[src/rtl/riscv_cov_pkg.sv]
`default_nettype none
// ============================================================================
// Module      : riscv_cov_pkg
// Description : Shared class indices, RV64I major opcodes and the monitor
//               state encoding for the instruction coverage monitor.
// Revision    : 1.0 - initial release
// ============================================================================
package riscv_cov_pkg;

    localparam int NUM_CLASSES = 12;
    localparam int CLS_W       = 4;

    // Coverage class indices; hit/counter slot numbers follow these.
    localparam logic [CLS_W-1:0] CLS_LUI       = 4'd0;
    localparam logic [CLS_W-1:0] CLS_AUIPC     = 4'd1;
    localparam logic [CLS_W-1:0] CLS_JAL       = 4'd2;
    localparam logic [CLS_W-1:0] CLS_JALR      = 4'd3;
    localparam logic [CLS_W-1:0] CLS_BRANCH    = 4'd4;
    localparam logic [CLS_W-1:0] CLS_LOAD      = 4'd5;
    localparam logic [CLS_W-1:0] CLS_STORE     = 4'd6;
    localparam logic [CLS_W-1:0] CLS_OP_IMM    = 4'd7;
    localparam logic [CLS_W-1:0] CLS_OP        = 4'd8;
    localparam logic [CLS_W-1:0] CLS_OP_IMM_32 = 4'd9;
    localparam logic [CLS_W-1:0] CLS_OP_32     = 4'd10;
    localparam logic [CLS_W-1:0] CLS_ILLEGAL   = 4'd11;

    // Major opcodes, insn[6:0].
    localparam logic [6:0] OPC_LUI       = 7'b0110111;
    localparam logic [6:0] OPC_AUIPC     = 7'b0010111;
    localparam logic [6:0] OPC_JAL       = 7'b1101111;
    localparam logic [6:0] OPC_JALR      = 7'b1100111;
    localparam logic [6:0] OPC_BRANCH    = 7'b1100011;
    localparam logic [6:0] OPC_LOAD      = 7'b0000011;
    localparam logic [6:0] OPC_STORE     = 7'b0100011;
    localparam logic [6:0] OPC_OP_IMM    = 7'b0010011;
    localparam logic [6:0] OPC_OP        = 7'b0110011;
    localparam logic [6:0] OPC_OP_IMM_32 = 7'b0011011;
    localparam logic [6:0] OPC_OP_32     = 7'b0111011;

    // Monitor state encoding as seen on the state output.
    typedef enum logic [1:0] {
        ST_IDLE   = 2'd0,
        ST_RUN    = 2'd1,
        ST_FROZEN = 2'd2
    } cov_state_e;

endpackage : riscv_cov_pkg
`default_nettype wire

[src/rtl/riscv_insn_classify.sv]
`default_nettype none
// ============================================================================
// Module      : riscv_insn_classify
// Description : Combinational opcode-to-coverage-class decode. Anything the
//               upstream checker flags as invalid, or any opcode outside the
//               eleven tracked groups, lands in the ILLEGAL class.
// Revision    : 1.0 - initial release
// ============================================================================
module riscv_insn_classify
    import riscv_cov_pkg::*;
(
    input  logic [6:0]       i_opcode,
    input  logic             i_legal,
    output logic [CLS_W-1:0] o_class
);

    // Opcode lookup, gated by the legality verdict.
    always_comb begin
        o_class = CLS_ILLEGAL;
        if (i_legal) begin
            case (i_opcode)
                OPC_LUI:       o_class = CLS_LUI;
                OPC_AUIPC:     o_class = CLS_AUIPC;
                OPC_JAL:       o_class = CLS_JAL;
                OPC_JALR:      o_class = CLS_JALR;
                OPC_BRANCH:    o_class = CLS_BRANCH;
                OPC_LOAD:      o_class = CLS_LOAD;
                OPC_STORE:     o_class = CLS_STORE;
                OPC_OP_IMM:    o_class = CLS_OP_IMM;
                OPC_OP:        o_class = CLS_OP;
                OPC_OP_IMM_32: o_class = CLS_OP_IMM_32;
                OPC_OP_32:     o_class = CLS_OP_32;
                default:       o_class = CLS_ILLEGAL;
            endcase
        end
    end

endmodule : riscv_insn_classify
`default_nettype wire

[src/rtl/riscv_insn_coverage_mon.sv]
`default_nettype none
// ============================================================================
// Module      : riscv_insn_coverage_mon
// Description : Committed-instruction coverage monitor. Accepted words are
//               classified into stage 1 and committed in stage 2 (saturating
//               per-class counters, sticky hit bits, first-illegal capture).
//               Counters are readable one cycle after request in any state.
// Revision    : 1.0 - initial release
// ============================================================================
module riscv_insn_coverage_mon
    import riscv_cov_pkg::*;
#(
    parameter int CNT_W           = 16,
    parameter bit STOP_ON_ILLEGAL = 1'b0
) (
    input  logic                   clock,
    input  logic                   reset,
    input  logic                   enable,
    input  logic                   freeze,
    input  logic                   clear,
    input  logic                   in_valid,
    input  logic [31:0]            in_insn,
    input  logic                   in_legal,
    output logic [NUM_CLASSES-1:0] hit,
    output logic                   all_hit,
    output logic [31:0]            first_illegal,
    output logic                   illegal_seen,
    output logic [1:0]             state,
    input  logic                   rd_req,
    input  logic [3:0]             rd_idx,
    output logic                   rd_ack,
    output logic [CNT_W-1:0]       rd_data
);

    cov_state_e              r_state;
    logic                    r_s1_valid;
    logic [31:0]             r_s1_insn;
    logic [CLS_W-1:0]        r_s1_class;
    logic [CNT_W-1:0]        r_cnt [NUM_CLASSES];
    logic [NUM_CLASSES-1:0]  r_hit;
    logic                    r_illegal_seen;
    logic [31:0]             r_first_illegal;
    logic                    r_rd_ack;
    logic [CNT_W-1:0]        r_rd_data;

    logic [CLS_W-1:0]        w_class;
    logic                    w_accept;
    logic                    w_first_ill_commit;
    logic [CNT_W-1:0]        w_rd_val;

    riscv_insn_classify u_classify (
        .i_opcode (in_insn[6:0]),
        .i_legal  (in_legal),
        .o_class  (w_class)
    );

    assign w_accept           = in_valid && (r_state == ST_RUN);
    assign w_first_ill_commit = r_s1_valid && (r_s1_class == CLS_ILLEGAL) && !r_illegal_seen;

    // Monitor state machine; clear beats everything but reset.
    always_ff @(posedge clock) begin
        if (reset || clear) begin
            r_state <= ST_IDLE;
        end else begin
            case (r_state)
                ST_IDLE: begin
                    if (enable) r_state <= ST_RUN;
                end
                ST_RUN: begin
                    if (freeze || (STOP_ON_ILLEGAL && w_first_ill_commit))
                        r_state <= ST_FROZEN;
                end
                ST_FROZEN: r_state <= ST_FROZEN;
                default:   r_state <= ST_IDLE;
            endcase
        end
    end

    // Stage 1: register accepted instruction with its decoded class.
    always_ff @(posedge clock) begin
        if (reset || clear) begin
            r_s1_valid <= 1'b0;
            r_s1_insn  <= '0;
            r_s1_class <= '0;
        end else begin
            r_s1_valid <= w_accept;
            if (w_accept) begin
                r_s1_insn  <= in_insn;
                r_s1_class <= w_class;
            end
        end
    end

    // Stage 2 commit: saturating class counters.
    always_ff @(posedge clock) begin
        if (reset || clear) begin
            for (int i = 0; i < NUM_CLASSES; i++) r_cnt[i] <= '0;
        end else if (r_s1_valid) begin
            for (int i = 0; i < NUM_CLASSES; i++) begin
                if ((r_s1_class == CLS_W'(i)) && (r_cnt[i] != {CNT_W{1'b1}}))
                    r_cnt[i] <= r_cnt[i] + 1'b1;
            end
        end
    end

    // Stage 2 commit: sticky hit bits and first-illegal capture.
    always_ff @(posedge clock) begin
        if (reset || clear) begin
            r_hit           <= '0;
            r_illegal_seen  <= 1'b0;
            r_first_illegal <= '0;
        end else begin
            if (r_s1_valid) begin
                for (int i = 0; i < NUM_CLASSES; i++) begin
                    if (r_s1_class == CLS_W'(i)) r_hit[i] <= 1'b1;
                end
            end
            if (w_first_ill_commit) begin
                r_illegal_seen  <= 1'b1;
                r_first_illegal <= r_s1_insn;
            end
        end
    end

    // Read mux samples pre-commit counter values; out-of-range reads give 0.
    always_comb begin
        w_rd_val = '0;
        for (int i = 0; i < NUM_CLASSES; i++) begin
            if (rd_idx == 4'(i)) w_rd_val = r_cnt[i];
        end
    end

    // Read response register, one cycle after request.
    always_ff @(posedge clock) begin
        if (reset) begin
            r_rd_ack  <= 1'b0;
            r_rd_data <= '0;
        end else begin
            r_rd_ack  <= rd_req;
            r_rd_data <= rd_req ? w_rd_val : '0;
        end
    end

    assign hit           = r_hit;
    assign all_hit       = &r_hit[NUM_CLASSES-2:0];
    assign first_illegal = r_first_illegal;
    assign illegal_seen  = r_illegal_seen;
    assign state         = r_state;
    assign rd_ack        = r_rd_ack;
    assign rd_data       = r_rd_data;

endmodule : riscv_insn_coverage_mon
`default_nettype wire

[config.mk]
export PLATFORM = asap7
export DESIGN_NAME = riscv_insn_coverage_mon
export DESIGN_NICKNAME = d
export VERILOG_FILES = /design/src/rtl/riscv_cov_pkg.sv /design/src/rtl/riscv_insn_classify.sv /design/src/rtl/riscv_insn_coverage_mon.sv
export SDC_FILE = /design/constraint.sdc
export NUM_CORES = 1
export LEC_CHECK = 0
export BUFFER_PORTS_ARGS = -buffer_cell BUFx2_ASAP7_75t_R
export CORE_ASPECT_RATIO = 1.4
export CORE_MARGIN = 1.2
export CORE_UTILIZATION = 66
export CORNER = BC
export DETAILED_ROUTE_END_ITERATION = 7
export PLACE_DENSITY = 0.9
export RECOVER_POWER = 100
export SYNTH_ARGS = -nofsm -noshare
export SYNTH_HDL_FRONTEND = slang
export SYNTH_SLANG_ARGS = --single-unit
[constraint.sdc]
# times in ps, capacitances in fF
create_clock -name clock -period 340 [get_ports clock]
set_input_delay 34 -clock clock [delete_from_list [all_inputs] [get_ports clock]]
set_output_delay 34 -clock clock [all_outputs]
set_load 0.5 [all_outputs]
[asap7_excerpts/config.mk]
# Excerpt of asap7/config.mk
# The design's config.mk overrides what is set with ?=.
export DONT_USE_CELLS          = *x1p*_ASAP7* *xp*_ASAP7*
export DONT_USE_CELLS          += SDF* ICG*
export MIN_ROUTING_LAYER       ?= M2
export MIN_CLK_ROUTING_LAYER   ?= M4
export MAX_ROUTING_LAYER       ?= M7
[asap7_excerpts/tech.lef]
# Excerpt of asap7/lef/asap7_tech_1x_201209.lef
LAYER M2
  TYPE ROUTING ;
  DIRECTION HORIZONTAL ;
  WIDTH 0.018 ;
  PITCH 0.045 0.036 ;
END M2
LAYER M3
  TYPE ROUTING ;
  DIRECTION VERTICAL ;
  PITCH 0.036 ;
  WIDTH 0.018 ;
END M3
LAYER M4
  TYPE ROUTING ;
  DIRECTION HORIZONTAL ;
  PITCH 0.048 ;
  WIDTH 0.024 ;
END M4
LAYER M5
  TYPE ROUTING ;
  DIRECTION VERTICAL ;
  PITCH 0.048 ;
  WIDTH 0.024 ;
END M5
LAYER M6
  TYPE ROUTING ;
  DIRECTION HORIZONTAL ;
  PITCH 0.064 ;
  WIDTH 0.032 ;
END M6
LAYER M7
  TYPE ROUTING ;
  DIRECTION VERTICAL ;
  PITCH 0.064 ;
  WIDTH 0.032 ;
  TYPE ROUTING ;
  DIRECTION VERTICAL ;
END M7
# Excerpt of asap7/lef/asap7sc7p5t_28_R_1x_220121a.lef
SITE asap7sc7p5t
  CLASS CORE ;
  SIZE 0.054 BY 0.270 ;
END asap7sc7p5t
[asap7_excerpts/setRC.tcl]
# Excerpt of asap7/setRC.tcl
# Resistance in kohm and capacitance in fF, per um of wire. Final timing uses extracted values instead.
set_layer_rc -layer M2 -resistance 4.62311E-02 -capacitance 1.84542E-01
set_layer_rc -layer M3 -resistance 3.63251E-02 -capacitance 1.53955E-01
set_layer_rc -layer M4 -resistance 2.03083E-02 -capacitance 1.89434E-01
set_layer_rc -layer M5 -resistance 1.93005E-02 -capacitance 1.71593E-01
set_layer_rc -layer M6 -resistance 1.18619E-02 -capacitance 1.76146E-01
set_layer_rc -layer M7 -resistance 1.25311E-02 -capacitance 1.47030E-01
set_wire_rc -signal -resistance 3.23151E-02 -capacitance 1.73323E-01
set_wire_rc -clock -resistance 5.13971E-02 -capacitance 1.44549E-01
[asap7_excerpts/cells.lib]
/* An excerpt, not the whole library; the values are those that the flow read. Cells: for some kinds
   of gate, the type with the most instances after synthesis (run 1). It also covers part of the
   worst setup path after synthesis (run 1). Some of that path's arcs have their delay table, with
   only the index points near the path's slews and loads. Of an arc's conditions, only those that
   set its delay on the path are kept. All files have the units and conditions of the first.
   Everything else is left out. */
/* asap7/lib/NLDM/asap7sc7p5t_AO_RVT_FF_nldm_211120.lib.gz */
library (asap7sc7p5t_AO_RVT_FF_nldm_211120) {
  delay_model : table_lookup;
  capacitive_load_unit (1,ff);
  leakage_power_unit : "1pW";
  time_unit : "1ps";
  voltage_unit : "1V";
  nom_temperature : 0;
  nom_voltage : 0.77;
  operating_conditions (PVT_0P77V_0C) {
    process : 1;
    temperature : 0;
    voltage : 0.77;
  }
  lu_table_template (delay_template_7x7_x1) {
    variable_1 : input_net_transition;
    variable_2 : total_output_net_capacitance;
  }
  cell (AO21x1_ASAP7_75t_R) {
    area : 0.08748;
    leakage_power () {
      value : 82.0151;
    }
    pin (Y) {
      direction : output;
      function : "(A1 * A2) + (B)";
    }
    pin (A1) {
      direction : input;
      capacitance : 0.620008;
    }
    pin (A2) {
      direction : input;
      capacitance : 0.634173;
    }
    pin (B) {
      direction : input;
      capacitance : 0.634463;
    }
  }
  cell (AO221x2_ASAP7_75t_R) {
    area : 0.16038;
    pin (Y) {
      direction : output;
      function : "(A1 * A2) + (B1 * B2) + (C)";
      timing () {
        related_pin : "A2";
        timing_sense : positive_unate;
        timing_type : combinational;
        when : "(A1 * !B1 * !B2 * !C)";
        cell_rise (delay_template_7x7_x1) {
          index_1 ("10, 20");
          index_2 ("1.44, 2.88");
          values ( \
            "24.6655, 27.5634", \
            "26.6359, 29.5339" \
          );
        }
      }
    }
    pin (A1) {
      direction : input;
      capacitance : 0.523944;
    }
    pin (A2) {
      direction : input;
      capacitance : 0.489429;
    }
    pin (B1) {
      direction : input;
      capacitance : 0.570629;
    }
    pin (B2) {
      direction : input;
      capacitance : 0.537131;
    }
    pin (C) {
      direction : input;
      capacitance : 0.533998;
    }
  }
}
/* asap7/lib/NLDM/asap7sc7p5t_INVBUF_RVT_FF_nldm_220122.lib.gz */
library (asap7sc7p5t_INVBUF_RVT_FF_nldm_211120) {
  lu_table_template (delay_template_7x7_x1) {
    variable_1 : input_net_transition;
    variable_2 : total_output_net_capacitance;
  }
  cell (BUFx6f_ASAP7_75t_R) {
    area : 0.1458;
    pin (Y) {
      direction : output;
      function : "A";
      timing () {
        related_pin : "A";
        timing_sense : positive_unate;
        timing_type : combinational;
        cell_rise (delay_template_7x7_x1) {
          index_1 ("10, 20, 40");
          index_2 ("5.76, 11.52");
          values ( \
            "14.4453, 17.3573", \
            "17.0001, 19.9247", \
            "20.5212, 23.5191" \
          );
        }
        cell_fall (delay_template_7x7_x1) {
          index_1 ("10, 20, 40");
          index_2 ("5.76, 11.52");
          values ( \
            "14.9841, 17.745", \
            "18.0847, 20.795", \
            "22.59, 25.426" \
          );
        }
      }
    }
    pin (A) {
      direction : input;
      capacitance : 1.33316;
    }
  }
  cell (INVx1_ASAP7_75t_R) {
    area : 0.04374;
    leakage_power () {
      value : 32.6162;
    }
    pin (Y) {
      direction : output;
      function : "!A";
    }
    pin (A) {
      direction : input;
      capacitance : 0.683716;
    }
  }
}
/* asap7/lib/NLDM/asap7sc7p5t_SIMPLE_RVT_FF_nldm_211120.lib.gz */
library (asap7sc7p5t_SIMPLE_RVT_FF_nldm_250407) {
  lu_table_template (delay_template_7x7) {
    variable_1 : input_net_transition;
    variable_2 : total_output_net_capacitance;
  }
  cell (OR5x1_ASAP7_75t_R) {
    area : 0.11664;
    pin (Y) {
      direction : output;
      function : "(A) + (B) + (C) + (D) + (E)";
      timing () {
        related_pin : "C";
        timing_sense : positive_unate;
        timing_type : combinational;
        cell_fall (delay_template_7x7) {
          index_1 ("5, 10, 20");
          index_2 ("1.44, 2.88, 5.76");
          values ( \
            "32.9143, 38.0693, 46.563", \
            "33.8577, 39.0094, 47.5047", \
            "35.6496, 40.7989, 49.2955" \
          );
        }
      }
    }
    pin (A) {
      direction : input;
      capacitance : 0.56734;
    }
    pin (B) {
      direction : input;
      capacitance : 0.522478;
    }
    pin (C) {
      direction : input;
      capacitance : 0.520474;
    }
    pin (D) {
      direction : input;
      capacitance : 0.52088;
    }
    pin (E) {
      direction : input;
      capacitance : 0.561649;
    }
  }
}
/* asap7/lib/NLDM/asap7sc7p5t_SEQ_RVT_FF_nldm_220123.lib */
library (asap7sc7p5t_SEQ_RVT_FF_nldm_220123) {
  lu_table_template (delay_template_7x7) {
    variable_1 : input_net_transition;
    variable_2 : total_output_net_capacitance;
  }
  cell (DFFHQNx1_ASAP7_75t_R) {
    area : 0.2916;
    leakage_power () {
      value : 150.698;
    }
    pin (QN) {
      direction : output;
      function : "IQN";
      timing () {
        related_pin : "CLK";
        timing_sense : non_unate;
        timing_type : rising_edge;
        cell_fall (delay_template_7x7) {
          index_1 ("5, 10");
          index_2 ("2.88, 5.76");
          values ( \
            "41.5655, 50.4255", \
            "43.095, 51.954" \
          );
        }
      }
    }
    pin (CLK) {
      direction : input;
      capacitance : 0.52201;
    }
    pin (D) {
      direction : input;
      capacitance : 0.62135;
    }
    ff (IQN,IQNN) {
      clocked_on : "CLK";
      next_state : "!D";
    }
  }
}
Word level (Yosys, flattened, before mapping)
Memories as Yosys holds them, arrays and structs flattened.
Cells that the tools add are included.
W data, S select, Z words.
Cells by class
  eq/ne operators: 49
  reduce and logical (&&, ||, !) cells: 35
  bitwise logic cells: 13
  add/subtract/negate cells: 12
  muxes and demuxes: 79
Operator list (count)
  $mux W16: 24
  $add A16 B1 Y16 const B: 12
  $ne A16 B16 Y1 const B: 12
  $mux W1: 50
  $pmux W4 S11: 1
  $eq A4 B3 Y1 const B: 8
  $eq A4 B4 Y1 const B: 8
  $eq A7 B6 Y1 const B: 4
  $reduce_and A2 Y1: 13
  $eq A7 B5 Y1 const B: 3
  $eq A7 B7 Y1 const B: 3
  $eq A4 B2 Y1 const B: 4
  $logic_and A1 B1 Y1: 15
  $or A1 B1 Y1: 12
  $reduce_and A11 Y1: 1
  $eq A4 B1 Y1 const B: 2
  $logic_not A4 Y1: 2
  $eq A7 B2 Y1 const B: 1
  $pmux W2 S3: 1
  $mux W2: 2
  $mux W4: 1
  $ne A2 B2 Y1 const B: 2
  $eq A2 B1 Y1 const B: 1
  $eq A2 B2 Y1 const B: 1
  other kinds (5): 5
Word-level totals
  flip-flop bits (word level): 101
  output and inout port bits: 65
  word-level logic and storage cells: 209
  memory bits (writable): 192
  memories kept: 1
  input bits: 44
Memory list
  r_cnt: depth 12, width 16, read ports 12, clocked after Yosys merged registers in 0, wr ports 12, line riscv_insn_coverage_mon.sv:39  | logic [CNT_W-1:0] r_cnt [NUM_CLASSES];

Longest topological paths before layout
Gate-level depths: netlist (run 1).
  depth after elaboration: 13
  depth in mapped cells: 8
  mapped depth without buffers: 5

By module
Synthesis (run 1) repeated with hierarchy kept, for this count alone.
Second synthesis, totals
  cells, all modules: 1892
  area total of the unflattened synthesis: 232.755 µm²
By module, submodules not included
  riscv_insn_coverage_mon: cells each 1850, sequential area each 85.439 µm², area each 228.585 µm², times used 1
  riscv_insn_classify: cells each 42, sequential area each 0.000 µm², area each 4.170 µm², times used 1

Worst setup path after synthesis (run 1)
Ideal clock, no wire load.
  path kind: register to register
  start: memory r_cnt[4][0] (netlist: r_cnt[1][0])
  end: memory r_cnt[4][5] (netlist: r_cnt[1][5])
  stages on the path, launching flop included: 8
  arrival: 227.6 ps
  clock period less this slack: 242.8 ps
  setup time: 15.3 ps
  path slack: 97.2 ps
  cell sequence: DFFHQNx1 > OR4x1 > BUFx6f > OR5x1 > OR3x2 > AOI21x1 > BUFx6f > AO221x2
RTL lines (line)
  start, declared: riscv_insn_coverage_mon.sv:39

The excerpt's cells in the synthesized netlist (run 1)
Cells by type
  DFFHQNx1: count 293, area of all instances 85.439 µm²
  INVx1: count 269, area of all instances 11.766 µm²
  AO21x1: count 135, area of all instances 11.810 µm²
  OR5x1: count 46, area of all instances 5.365 µm²
  AO221x2: count 4, area of all instances 0.642 µm²
  BUFx6f: count 2, area of all instances 0.292 µm²
  types not in the excerpt (37): count 1116, area of all instances 114.774 µm²
  all cells: count 1865, area of all instances 230.087 µm²

Worst setup path after synthesis (run 1), arc by arc
Ideal clock, no wire load.
Start of the path
  path kind: register to register
  launch clock arrival: 0.0 ps
Arcs
  DFFHQNx1: arc CLK->QN, edges rise->fall, input transition 0.0 ps, fanout 7, load 5.18 fF, arc delay 47.1 ps, output arrival 47.1 ps
  OR4x1: arc A->Y, edges fall->fall, input transition 35.5 ps, fanout 1, load 1.33 fF, arc delay 31.7 ps, output arrival 78.8 ps
  BUFx6f: arc A->Y, edges fall->fall, input transition 13.6 ps, fanout 9, load 7.25 fF, arc delay 16.8 ps, output arrival 95.6 ps
  OR5x1: arc C->Y, edges fall->fall, input transition 9.7 ps, fanout 4, load 3.37 fF, arc delay 40.4 ps, output arrival 136.0 ps
  OR3x2: arc B->Y, edges fall->fall, input transition 25.0 ps, fanout 7, load 4.86 fF, arc delay 34.4 ps, output arrival 170.5 ps
  AOI21x1: arc A2->Y, edges fall->rise, input transition 19.2 ps, fanout 4, load 2.79 fF, arc delay 16.3 ps, output arrival 186.8 ps
  BUFx6f: arc A->Y, edges rise->rise, input transition 22.8 ps, fanout 10, load 6.29 fF, arc delay 17.8 ps, output arrival 204.5 ps
  AO221x2: arc A2->Y, edges rise->rise, input transition 10.1 ps, fanout 1, load 0.62 fF, arc delay 23.0 ps, output arrival 227.6 ps
At the end point
  arrival: 227.6 ps
  required time: 324.7 ps
  path slack: 97.2 ps

==> results of run 1 <==
per-layer routing:
layer	vias up	global-route usage	share of wire	routed length (µm)
M4	143	0.02932	0.12	588
M1	6740	-	-	-
M2	9514	0.2807	0.31	1580
M3	1318	0.2935	0.53	2666
M6	2	0.0001404	0	0
M7	-	0.002414	0.0020	10
M5	2	0.04088	0.045	231
critical path, cell delays in order, from the launching register on:
cell and delay (ps):
DFFHQNx1_ASAP7_75t_R 54, OR4x1_ASAP7_75t_R 52, OR5x1_ASAP7_75t_R 48, OR3x1_ASAP7_75t_R 38, AOI21x1_ASAP7_75t_R 37, AO221x2_ASAP7_75t_R 34
logic make-up after synthesis:
group,synth area share
DFF,0.3713
and+or+nand+nor,0.2677
buffers and inverters,0.09030
AOI/OAI and AO/OA,0.2630
xor gates and xnor gates,0.007667
final timing paths:
kind	endpoint	cells past startpoint
worst max-delay path	r_cnt[1][11]	5
worst min-delay path	r_s1_insn[14]	3
worst max register to register	r_cnt[1][11]	5
worst min register to register	r_cnt[1][31]	1
stage by stage:
step	cell area [µm²]	hold slack, ps	std cells	worst slack [ps]	utilization
after floorplan	230.1	36.26	1865	97.15	-
after global placement	235.0	37.44	2029	75.06	0.6838
after detailed placement	235.0	38.17	2029	71.22	0.6838
after CTS	242.0	2.010	2060	76.41	0.7042
after global routing	241.8	0.9398	2060	62.48	0.7035
final	241.8	4.068	2060	68.62	0.7035
cell type report:
type	instances	area, µm²	area share
multi-input cells	1183	123.9	0.5123
clock buffers	23	6.386	0.02641
clock inverters	3	0.2479	0.001025
flip-flops and latches	293	85.44	0.3534
repair buffers	127	9.360	0.03871
inverters	269	11.77	0.04866
well taps	162	4.724	0.01954
cell usage in the layout (no fill, tap or decap), types with 6 or more instances in the layout:
master,instances
AO221x1_ASAP7_75t_R,32
AND3x1_ASAP7_75t_R,74
OA21x2_ASAP7_75t_R,50
OAI21x1_ASAP7_75t_R,57
AO21x1_ASAP7_75t_R,135
AND4x1_ASAP7_75t_R,37
OR5x1_ASAP7_75t_R,46
BUFx3_ASAP7_75t_R,7
DFFHQNx1_ASAP7_75t_R,293
NAND2x1_ASAP7_75t_R,48
AND2x2_ASAP7_75t_R,57
AND5x1_ASAP7_75t_R,14
OR3x1_ASAP7_75t_R,120
OA211x2_ASAP7_75t_R,122
OR2x2_ASAP7_75t_R,86
AO22x1_ASAP7_75t_R,17
OA22x2_ASAP7_75t_R,7
XNOR2x2_ASAP7_75t_R,8
OR4x1_ASAP7_75t_R,82
AOI211x1_ASAP7_75t_R,6
BUFx16f_ASAP7_75t_R,14
OA222x2_ASAP7_75t_R,16
AO32x1_ASAP7_75t_R,17
BUFx2_ASAP7_75t_R,120
INVx1_ASAP7_75t_R,269
NOR2x1_ASAP7_75t_R,69
AOI21x1_ASAP7_75t_R,40
NOR3x1_ASAP7_75t_R,11
what timing repair did:
item                                   in CTS  in global routing
gates resized for setup                     0                  0
hold buffers                                5                  0
endpoints found under the hold margin       4                  0
state kept, by name, indices dropped and copies added (netlist names):
register,flops
r_cnt,192
illegal_seen,1
first_illegal,32
hit,12
r_s1_insn,32
rd_ack,1
rd_data,16
r_s1_class,4
r_s1_valid,1
state,2
where the power goes:
part	total, mW	switching [mW]	internal, mW
registers	1.31	0.00831	1.31
logic	0.113	0.0701	0.0431
clock network	0.997	0.463	0.533
total	2.42	0.542	1.88
==> summary.txt, run 1 <==
Setup path
  – Highest net fanout along the worst path: 13
  – Reg-to-reg slack, setup: 69 ps
  – Kind of critical path: reg2reg
  – R2r startpoint: r_cnt[1][0]
  – Critical path arrival: 333 ps
  – Launch point of the worst path: r_cnt[1][0]
  – Critical Path Source Type: flop
  – Type of destination of the critical path: flop
  – Data required time of the worst path: roughly 400 ps

Cells and area
  – Final antenna diode count: 0
  – Count of nets after finishing: 1934
  – Fraction of final layout cells sized beyond drive strength 1: 0.2745
  – Layout Area Growth over Synthesis: 5.082%
  – Number of filler instances in the final layout: about 1700

Logic synthesis
  – Synthesized net count: 1909
  – Unique masters post-synth: 43
  – Synth Flop Type: DFFHQNx1_ASAP7_75t_R
  – Post-Syn Instances: between 1500 and 2000
  – Warning count from the yosys run: 1
  – Biggest area contributors in the synthesized netlist: DFFHQNx1_ASAP7_75t_R, OA211x2_ASAP7_75t_R, AO21x1_ASAP7_75t_R
  – Commonest cells post-synth: DFFHQNx1_ASAP7_75t_R, INVx1_ASAP7_75t_R, AO21x1_ASAP7_75t_R, OA211x2_ASAP7_75t_R, OR3x1_ASAP7_75t_R
  – Post-synthesis instance area: 230.1 µm²
  – Mean area per synthesized cell: about 0.12 µm²
  – Portion of synthesized cell area occupied by the leading cell type: 0.3713
  – Cell with the most instances after synthesis: DFFHQNx1_ASAP7_75t_R
  – FFs w/ async S/R, synth: 0
  – Library cell occupying the most area in the post-synthesis netlist: DFFHQNx1_ASAP7_75t_R
  – Sequential element share of the synthesized area: 0.3713
  – Yosys reg bits: 293

Timing
  – Setup repair after global routing missed its margin: no
  – Setup violations, final: 0
  – Number of max-slew violations in the final report: 0
  – Sum Neg Setup Slack: 0 ps
  – Transition time at the pin with the least slew margin: 220.5 ps
  – Hold violation total from the final report: 0
  – Final period util: 0.7982
  – Clock Skews: 9.336 ps
  – Highest Clock Rate: 3685 MHz
  – Relative max-transition margin: 0.3108
  – Final worst path period need: about 270 ps

Placed design
  – Port Buffer Count: 108
  – Global placer's final weighted congestion: 0.6199
  – HPWL after DPL: 3747 µm

Floorplanning
  – Top-level I/O count: 109
  – Number of cell rows: 81
  – X dimension of the die: approximately 18 µm
  – Initial cell density of the core: 0.6695
  – Floorplan die height: 24.49 µm
  – Floorplan core area: 343.7 µm²
  – Die ar.: approximately 450 µm²

Clock tree
  – Clock-pin slew of the registers on the worst-case setup and hold paths: roughly 17 ps
  – Clock buffer depth: 3
  – Buffer count from post-CTS setup fixing: 0
  – Clock latency of the later-clocked register in the worst-skew pair: approximately 69 ps
  – Total number of H-tree levels: 1
  – Root buffer selected by CTS: BUFx8_ASAP7_75t_R
  – Clock tree from TritonCTS: done
  – Num CTS Buffers: 16
  – CTS Sinks: 293

GRT
  – Largest net degree at the start of global routing: 79
  – Total GRT Usage: 0.1334
  – Overflow left after global routing: 0
  – Wire length of the first global-routing pass: 7849 µm
  – Number of global-route vias before repair: approximately 16000

Routing
  – First drt pass iteration count: 4
  – Final wirelength: between 5000 and 6000 µm
  – Routed Antenna Nets: 0
  – Via count of the routed design: 17720
  – Initial detailed-routing violation count: 637
  – Post-DR vias/cell: 8.601
  – Remaining routing DRC violations: 0
  – Routed len/inst: ~2.5 µm

Job
  – Number of maximum-capacitance constraint violations: 0

Power
  – Overall power of the completed layout: 2.424 mW
  – Power per cell area: 10030 nW/µm²
  – Static leakage: ~160 nW
  – Maximum ir drop on the vdd rail: 0.006863 V

Outcome
  – Run status: completed

Hold path
  – Hold Path Class: in2reg
  – Min-Delay Startpoint: in_insn[14]
(Power assumes the default switching activity.)
==> run 2: changes to the inputs <==
--- a/config.mk
+++ b/config.mk
@@ -8,10 +8,10 @@
 export BUFFER_PORTS_ARGS = -buffer_cell BUFx2_ASAP7_75t_R
 export CORE_ASPECT_RATIO = 1.4
 export CORE_MARGIN = 1.2
-export CORE_UTILIZATION = 66
+export CORE_UTILIZATION = 61
 export CORNER = BC
 export DETAILED_ROUTE_END_ITERATION = 7
-export PLACE_DENSITY = 0.9
+export PLACE_DENSITY = 0.85
 export RECOVER_POWER = 100
 export SYNTH_ARGS = -nofsm -noshare
 export SYNTH_HDL_FRONTEND = slang
==> constraint.sdc (replaced) <==
# times in ps, capacitances in fF
create_clock -name clock -period 260 [get_ports clock]
set_input_delay 26 -clock clock [delete_from_list [all_inputs] [get_ports clock]]
set_output_delay 26 -clock clock [all_outputs]
set_load 0.5 [all_outputs]
==> run 2 against run 1 <==
Effect of this change:
- critical path depth stayed put
- routed wire length is 5.5% higher
- register-to-register slack worse by 57 ps
- largest cell class unchanged
==> summary.txt, run 2 (same netlist as run 1, synthesis figures left out) <==
Routing
  – First drt pass iteration count: 4 (unchanged)
  – Initial detailed-routing violation count: 624 (was 637)
  – Routed Antenna Nets: 0 (unchanged)
  – Post-DR vias/cell: 8.417 (was 8.601)
  – Via count of the routed design: 18160 (was 17720)
  – Routed len/inst: 2.482 µm (was 2.465 µm)
  – Final wirelength: 5357 µm (was 5077 µm)
  – Remaining routing DRC violations: 0 (unchanged)

Timing
  – Number of max-slew violations in the final report: 0 (unchanged)
  – Relative max-transition margin: 0.4599 (was 0.3108)
  – Setup repair after global routing missed its margin: no (unchanged)
  – Highest Clock Rate: 4030 MHz (was 3685 MHz)
  – Final worst path period need: 248.1 ps (was 271.4 ps)
  – Hold violation total from the final report: 0 (unchanged)
  – Sum Neg Setup Slack: 0 ps (unchanged)
  – Clock Skews: 6.749 ps (was 9.336 ps)
  – Final period util: 0.9543 (was 0.7982)
  – Transition time at the pin with the least slew margin: 172.8 ps (was 220.5 ps)
  – Setup violations, final: 0 (unchanged)

Cells and area
  – Final core occ: 0.6738 (was 0.7035)
  – Count of nets after finishing: 2024 (was 1934)
  – Number of filler instances in the final layout: 1783 (was 1659)
  – Commonest non-fill, non-tap cell in the layout: DFFHQNx1_ASAP7_75t_R (unchanged)
  – Final antenna diode count: 0 (unchanged)
  – Layout Area Growth over Synthesis: 8.675% (was 5.082%)
  – Fraction of final layout cells sized beyond drive strength 1: 0.3085 (was 0.2745)
  – Most frequent cells in the layout: DFFHQNx1_ASAP7_75t_R, INVx1_ASAP7_75t_R, BUFx2_ASAP7_75t_R (was DFFHQNx1_ASAP7_75t_R, INVx1_ASAP7_75t_R, AO21x1_ASAP7_75t_R)
  – Largest register FFs: 192 (unchanged)
  – Register bank with the most flops: r_cnt (unchanged)
  – Design Area, Final: 250.0 µm² (was 241.8 µm²)

Clock tree
  – Root buffer selected by CTS: BUFx8_ASAP7_75t_R (unchanged)
  – Clock-pin slew of the registers on the worst-case setup and hold paths: 15 ps (was 17 ps)
  – CTS Sinks: 293 (unchanged)
  – Num CTS Buffers: 16 (unchanged)
  – Clock latency of the later-clocked register in the worst-skew pair: 68 ps (was 69 ps)
  – Clock tree from TritonCTS: done (unchanged)
  – Buffer count from post-CTS setup fixing: 0 (unchanged)
  – Clock buffer depth: 3 (unchanged)
  – Total number of H-tree levels: 1 (unchanged)

GRT
  – Wire length of the first global-routing pass: 8307 µm (was 7849 µm)
  – Overflow left after global routing: 0 (unchanged)
  – Number of global-route vias before repair: 16550 (was 15700)
  – Largest net degree at the start of global routing: 86 (was 79)
  – Total GRT Usage: 0.1297 (was 0.1334)

Floorplanning
  – Top-level I/O count: 109 (unchanged)
  – Number of cell rows: 84 (was 81)
  – Floorplan core area: 371.1 µm² (was 343.7 µm²)
  – X dimension of the die: 18.81 µm (was 18.18 µm)
  – Die ar.: 477.5 µm² (was 445.3 µm²)
  – Initial cell density of the core: 0.6200 (was 0.6695)
  – Floorplan die height: 25.38 µm (was 24.49 µm)

Power
  – Maximum ir drop on the vdd rail: 0.01503 V (was 0.006863 V)
  – Overall power of the completed layout: 3.236 mW (was 2.424 mW)
  – Static leakage: 166.0 nW (was 156.1 nW)
  – Power per cell area: 12940 nW/µm² (was 10030 nW/µm²)

Setup path
  – Highest net fanout along the worst path: 13 (unchanged)
  – Type of destination of the critical path: flop (unchanged)
  – Slowest-stage cell, CP: OR5x1_ASAP7_75t_R (was DFFHQNx1_ASAP7_75t_R)
  – Max incr delay on CP: 45 ps (was 54 ps)
  – Cell-by-cell trace of the critical path: OR4x2 -> OR5x1 -> OR3x1 -> AOI21x1 -> AO221x2 (was OR4x1 -> OR5x1 -> OR3x1 -> AOI21x1 -> AO221x2)
  – Data required time of the worst path: 320 ps (was 401 ps)
  – Critical path arrival: 308 ps (was 333 ps)
  – Kind of critical path: reg2reg (unchanged)
  – Critical Path Source Type: flop (unchanged)

Placed design
  – Post-placement cell area: 240.4 µm² (was 235.0 µm²)
  – Port Buffer Count: 108 (unchanged)
  – Global placer's final weighted congestion: 0.6652 (was 0.6199)
  – HPWL after DPL: 3937 µm (was 3747 µm)

Outcome
  – Run status: completed (unchanged)

Hold path
  – Hold Path Class: in2reg (unchanged)

Job
  – Number of maximum-capacitance constraint violations: 0 (unchanged)
==> run 2: cell types whose count changed in the layout (fill, tap and decap cells not counted) <==
| cell | change |
|---|---|
| BUFx3_ASAP7_75t_R | +45 |
| BUFx2_ASAP7_75t_R | +42 |
| BUFx6f_ASAP7_75t_R | +3 |
| INVx3_ASAP7_75t_R | +2 |
| CKINVDCx20_ASAP7_75t_R | +1 |
| INVx5_ASAP7_75t_R | -1 |
| NOR2x1_ASAP7_75t_R | -1 |
| NOR2x2_ASAP7_75t_R | +1 |
==> run 2: layout make-up <==
cell class	instances	area [µm²]	area share
well taps	168	4.899	0.01959
inverters	269	11.77	0.04706
clock buffers	23	6.386	0.02554
repair buffers	217	16.80	0.06717
flip-flops and latches	293	85.44	0.3417
multi-input cells	1183	123.9	0.4956
clock inverters	5	0.8456	0.003382
==> run 2: final timing paths <==
path | start | endpoint | slack [ps] | depth (start not counted)
hold reg to reg | r_cnt[1][15] | r_cnt[1][15] | 40 | 1
hold / removal | reset | r_cnt[2][7] | 3 | 3
setup reg to reg | r_cnt[1][6] | r_cnt[1][11] | 12 | 5
setup / recovery | r_cnt[1][6] | r_cnt[1][11] | 12 | 5
==> run 2: per-layer routing <==
metal,GRT usage,wire length (µm),up-vias
M7,0.005520,27,-
M5,0.03649,216,6
M4,0.03338,645,165
M6,0.0001288,1,6
M2,0.2643,1644,9767
M3,0.2879,2822,1298
M1,-,-,6922
==> run 2: power by group <==
group | total (mW) | internal, mW | switching [mW] | leakage, nW
registers | 1.72 | 1.71 | 0.0102 | 48.3
clock network | 1.35 | 0.711 | 0.643 | 6.87
logic | 0.166 | 0.0671 | 0.0988 | 111
total | 3.24 | 2.48 | 0.752 | 166
==> run 2: metrics by stage <==
stage          std cells  hold WS [ps]  setup slack [ps]
5_1_grt             2158         1.518             5.669
3_5_place_dp        2092         38.55             13.59
2_1_floorplan       1865         36.26             17.15
4_1_cts             2158        0.4489             18.32
3_3_place_gp        2092         38.06             16.00
6_report            2158         2.984             11.88
==> run 2: worst max-delay path: cells and delay by family (launching register included) <==
| kind | cells | cell delay, ps |
|---|---|---|
| AO/OA/AOI/OAI | 2 | 72 |
| flip-flops | 1 | 44 |
| AND/OR/NAND/NOR | 3 | 123 |
==> run 2: what timing repair did <==
item,CTS,global route
gates resized for setup,0,0
hold endpoints to repair,35,0
hold buffers,38,0
==> run 3: changes to the inputs <==
--- a/config.mk
+++ b/config.mk
@@ -5,12 +5,12 @@
 export SDC_FILE = /design/constraint.sdc
 export NUM_CORES = 1
 export LEC_CHECK = 0
-export BUFFER_PORTS_ARGS = -buffer_cell BUFx2_ASAP7_75t_R
 export CORE_ASPECT_RATIO = 1.4
 export CORE_MARGIN = 1.2
-export CORE_UTILIZATION = 61
+export CORE_UTILIZATION = 64
 export CORNER = BC
 export DETAILED_ROUTE_END_ITERATION = 7
+export DONT_BUFFER_PORTS = 1
 export PLACE_DENSITY = 0.85
 export RECOVER_POWER = 100
 export SYNTH_ARGS = -nofsm -noshare
==> constraint.sdc (replaced) <==
# times in ps, capacitances in fF
create_clock -name clock -period 260 [get_ports clock]
set_input_delay 26 -clock clock [delete_from_list [all_inputs] [get_ports clock]]
set_output_delay 26 -clock clock [all_outputs]
set_load 1 [all_outputs]
==> run 3 against run 2 <==
Effect of this change:
- sequential share of layout area is 0.84 points higher
- global-route usage is 0.49 points higher
- register-to-register slack hardly changed
- via count is 1.2% lower
- clock-buffer cell count is 1 higher
- final area is 2.4% lower
- largest cell class unchanged
- total power is 0.88% lower
- die area is 4.2% lower
- combinational power is 13% lower
==> summary.txt, run 3 (same netlist as run 1, synthesis figures left out) <==
Hold path
  – Hold Path Class: in2reg (unchanged)
  – Min-Delay Startpoint: in_insn[3] (was reset)
  – End point of the worst hold path: r_s1_insn[3] (was r_cnt[2][7])
  – Hold Path Depth: 4 (was 3)

Power
  – Sw Pwr: 715.5 µW (was 751.6 µW)
  – Clock network fraction of design power: 0.419 (was 0.418)
  – Static leakage: 161.6 nW (was 166.0 nW)
  – Overall power of the completed layout: 3.208 mW (was 3.236 mW)
  – Power per cell area: 13150 nW/µm² (was 12940 nW/µm²)
  – Sequential Power Share: 0.536 (was 0.530)
  – Combinational power share: 0.045 (was 0.051)
  – Maximum ir drop on the vdd rail: 0.01160 V (was 0.01503 V)
  – Switching share of power: 0.2230 (was 0.2322)
  – Cell Int Power: 2.492 mW (was 2.485 mW)

Cells and area
  – Fraction of final layout cells sized beyond drive strength 1: 0.2822 (was 0.3085)
  – Number of filler instances in the final layout: 1713 (was 1783)
  – Register bank with the most flops: r_cnt (unchanged)
  – Final Instance Count excl. Fillers: 2081 (was 2158)
  – Count of nets after finishing: 1951 (was 2024)
  – Commonest non-fill, non-tap cell in the layout: DFFHQNx1_ASAP7_75t_R (unchanged)
  – Largest register FFs: 192 (unchanged)
  – Most frequent cells in the layout: DFFHQNx1_ASAP7_75t_R, INVx1_ASAP7_75t_R, AO21x1_ASAP7_75t_R (was DFFHQNx1_ASAP7_75t_R, INVx1_ASAP7_75t_R, BUFx2_ASAP7_75t_R)
  – Layout Area Growth over Synthesis: 6.058% (was 8.675%)
  – Final antenna diode count: 0 (unchanged)

Clock tree
  – # resized after CTS: 0 (unchanged)
  – Total number of H-tree levels: 1 (unchanged)
  – Clock tree from TritonCTS: done (unchanged)
  – Clock latency of the later-clocked register in the worst-skew pair: 68 ps (about the same)
  – Buffer count from post-CTS setup fixing: 0 (unchanged)
  – CTS Sinks: 293 (unchanged)
  – Number of hold buffers added after cts: 81 (was 38)
  – Root buffer selected by CTS: BUFx8_ASAP7_75t_R (unchanged)
  – Clock-pin slew of the registers on the worst-case setup and hold paths: 14 ps (was 15 ps)
  – Clock buffer depth: 3 (unchanged)
  – Num CTS Buffers: 16 (unchanged)

Setup path
  – Critical Path Source Type: flop (unchanged)
  – Data required time of the worst path: 320 ps (about the same)
  – Cell-by-cell trace of the critical path: INVx1 -> OR3x1 -> NOR2x1 -> AOI21x1 -> AO32x1 (was OR4x2 -> OR5x1 -> OR3x1 -> AOI21x1 -> AO221x2)
  – R2r startpoint: r_s1_class[3] (was r_cnt[1][6])
  – Kind of critical path: reg2reg (unchanged)
  – Type of destination of the critical path: flop (unchanged)
  – Critical path arrival: 309 ps (was 308 ps)
  – Max incr delay on CP: 52 ps (was 45 ps)
  – FF-to-FF path depth: 5 (unchanged)
  – Terminus of the critical flop-to-flop path: r_cnt[1][3] (was r_cnt[1][11])
  – Reg-to-reg slack, setup: 11 ps (was 12 ps)
  – Slowest-stage cell, CP: DFFHQNx1_ASAP7_75t_R (was OR5x1_ASAP7_75t_R)
  – Highest net fanout along the worst path: 17 (was 13)

Routing
  – First drt pass iteration count: 4 (unchanged)
  – Final wirelength: 5303 µm (was 5357 µm)
  – Wire length on M3: 2891 µm (was 2822 µm)
  – Remaining routing DRC violations: 0 (unchanged)
  – Routed Antenna Nets: 0 (unchanged)
  – Post-DR vias/cell: 8.624 (was 8.417)
  – Sum of routed wire segments on M2: 1575 µm (was 1644 µm)
  – Routed len/inst: 2.548 µm (was 2.482 µm)
  – Via count of the routed design: 17950 (was 18160)
  – Initial detailed-routing violation count: 606 (was 624)
  – M4 routed wirelength: 623 µm (was 645 µm)

Floorplanning
  – Die ar.: 457.5 µm² (was 477.5 µm²)
  – Number of cell rows: 82 (was 84)
  – Initial cell density of the core: 0.6524 (was 0.6200)
  – Top-level I/O count: 109 (unchanged)
  – Floorplan core area: 352.7 µm² (was 371.1 µm²)
  – X dimension of the die: 18.42 µm (was 18.81 µm)
  – Floorplan die height: 24.83 µm (was 25.38 µm)

GRT
  – Wire length of the first global-routing pass: 8177 µm (was 8307 µm)
  – Largest net degree at the start of global routing: 123 (was 86)
  – Total GRT Usage: 0.1346 (was 0.1297)
  – Overflow left after global routing: 0 (unchanged)
  – Number of global-route vias before repair: 16170 (was 16550)

Timing
  – Highest Clock Rate: 4018 MHz (was 4030 MHz)
  – Setup violations, final: 0 (unchanged)
  – Final period util: 0.9573 (was 0.9543)
  – Final worst path period need: 248.9 ps (was 248.1 ps)
  – Clock Skews: 7.847 ps (was 6.749 ps)
  – Hold violation total from the final report: 0 (unchanged)
  – Transition time at the pin with the least slew margin: 186.3 ps (was 172.8 ps)
  – Number of max-slew violations in the final report: 0 (unchanged)
  – Sum Neg Setup Slack: 0 ps (unchanged)
  – Relative max-transition margin: 0.4177 (was 0.4599)
  – Setup repair after global routing missed its margin: no (unchanged)

Placed design
  – Global placer's final weighted congestion: 0.6830 (was 0.6652)
  – Port Buffer Count: 0 (was 108)
  – HPWL after DPL: 3860 µm (was 3937 µm)
  – Placed Instances: 1972 (was 2092)

Outcome
  – Run status: completed (unchanged)

Job
  – Number of maximum-capacitance constraint violations: 0 (unchanged)
-- run 3: changes by cell type in the layout (fill, tap and decap cells not counted), moves of 2 or more --
cell               previous run  this run
BUFx3_ASAP7_75t_R            52        35
INVx3_ASAP7_75t_R             4         2
BUFx2_ASAP7_75t_R           162       109
INVx5_ASAP7_75t_R             0         2
-- run 3: per-stage QoR --
stage / utilization / hold slack, ps / setup slack, ps / area [µm²]
after floorplan: - / 36.26 / 17.15 / 230.1
after global placement: 0.6567 / 37.88 / 17.02 / 231.6
after detailed placement: 0.6567 / 37.93 / 13.95 / 231.6
after CTS: 0.6932 / 0.2911 / 15.54 / 244.5
after global routing: 0.6919 / 0.6360 / 5.078 / 244.0
final: 0.6919 / 2.659 / 11.09 / 244.0
-- run 3: worst max path at each step --
stage                  endpoint  cells past startpoint  slack (ps)           from
floorplan           r_cnt[1][5]                      7          17    r_cnt[1][0]
global placement    r_cnt[1][5]                      5          17    r_cnt[1][6]
detailed placement  r_cnt[1][7]                      5          14    r_cnt[1][6]
CTS                 r_cnt[1][3]                      5          16  r_s1_class[3]
global route        r_cnt[1][3]                      5           5  r_s1_class[3]
finish              r_cnt[1][3]                      5          11  r_s1_class[3]
-- run 3: worst max-delay path: cells and delay by family, from the launching register on --
family | cells | cell delay (ps)
buffers and inverters | 1 | 25
and+or+nand+nor | 2 | 75
AOI/OAI and AO/OA | 2 | 84
DFF | 1 | 52
-- run 3: power by group through the flow --
stage                     Clock [mW]  Sequential [mW]  Combinational, mW
after detailed placement           0             1.78              0.119
final                           1.35             1.72              0.144
after global placement             0             1.78              0.118
after CTS                       1.34             1.72              0.141
after global routing            1.38             1.72              0.149
after floorplan                    0             1.77              0.126
-- run 3: routing by layer --
layer | share of wire | track usage
M2 | 0.30 | 0.2675
M3 | 0.55 | 0.3111
M4 | 0.12 | 0.03214
M5 | 0.038 | 0.03522
M6 | 0.00038 | 0.0005430
M7 | 0.0017 | 0.001954
-- run 3: layout make-up --
cell class | instances | area, µm² | area share
Multi-Input combinational cell | 1183 | 123.9 | 0.5078
Sequential cell | 293 | 85.44 | 0.3501
Inverter | 269 | 11.77 | 0.04822
Timing Repair Buffer | 144 | 11.15 | 0.04571
Clock buffer | 24 | 6.619 | 0.02713
Tap cell | 164 | 4.782 | 0.01960
Clock inverter | 4 | 0.3499 | 0.001434
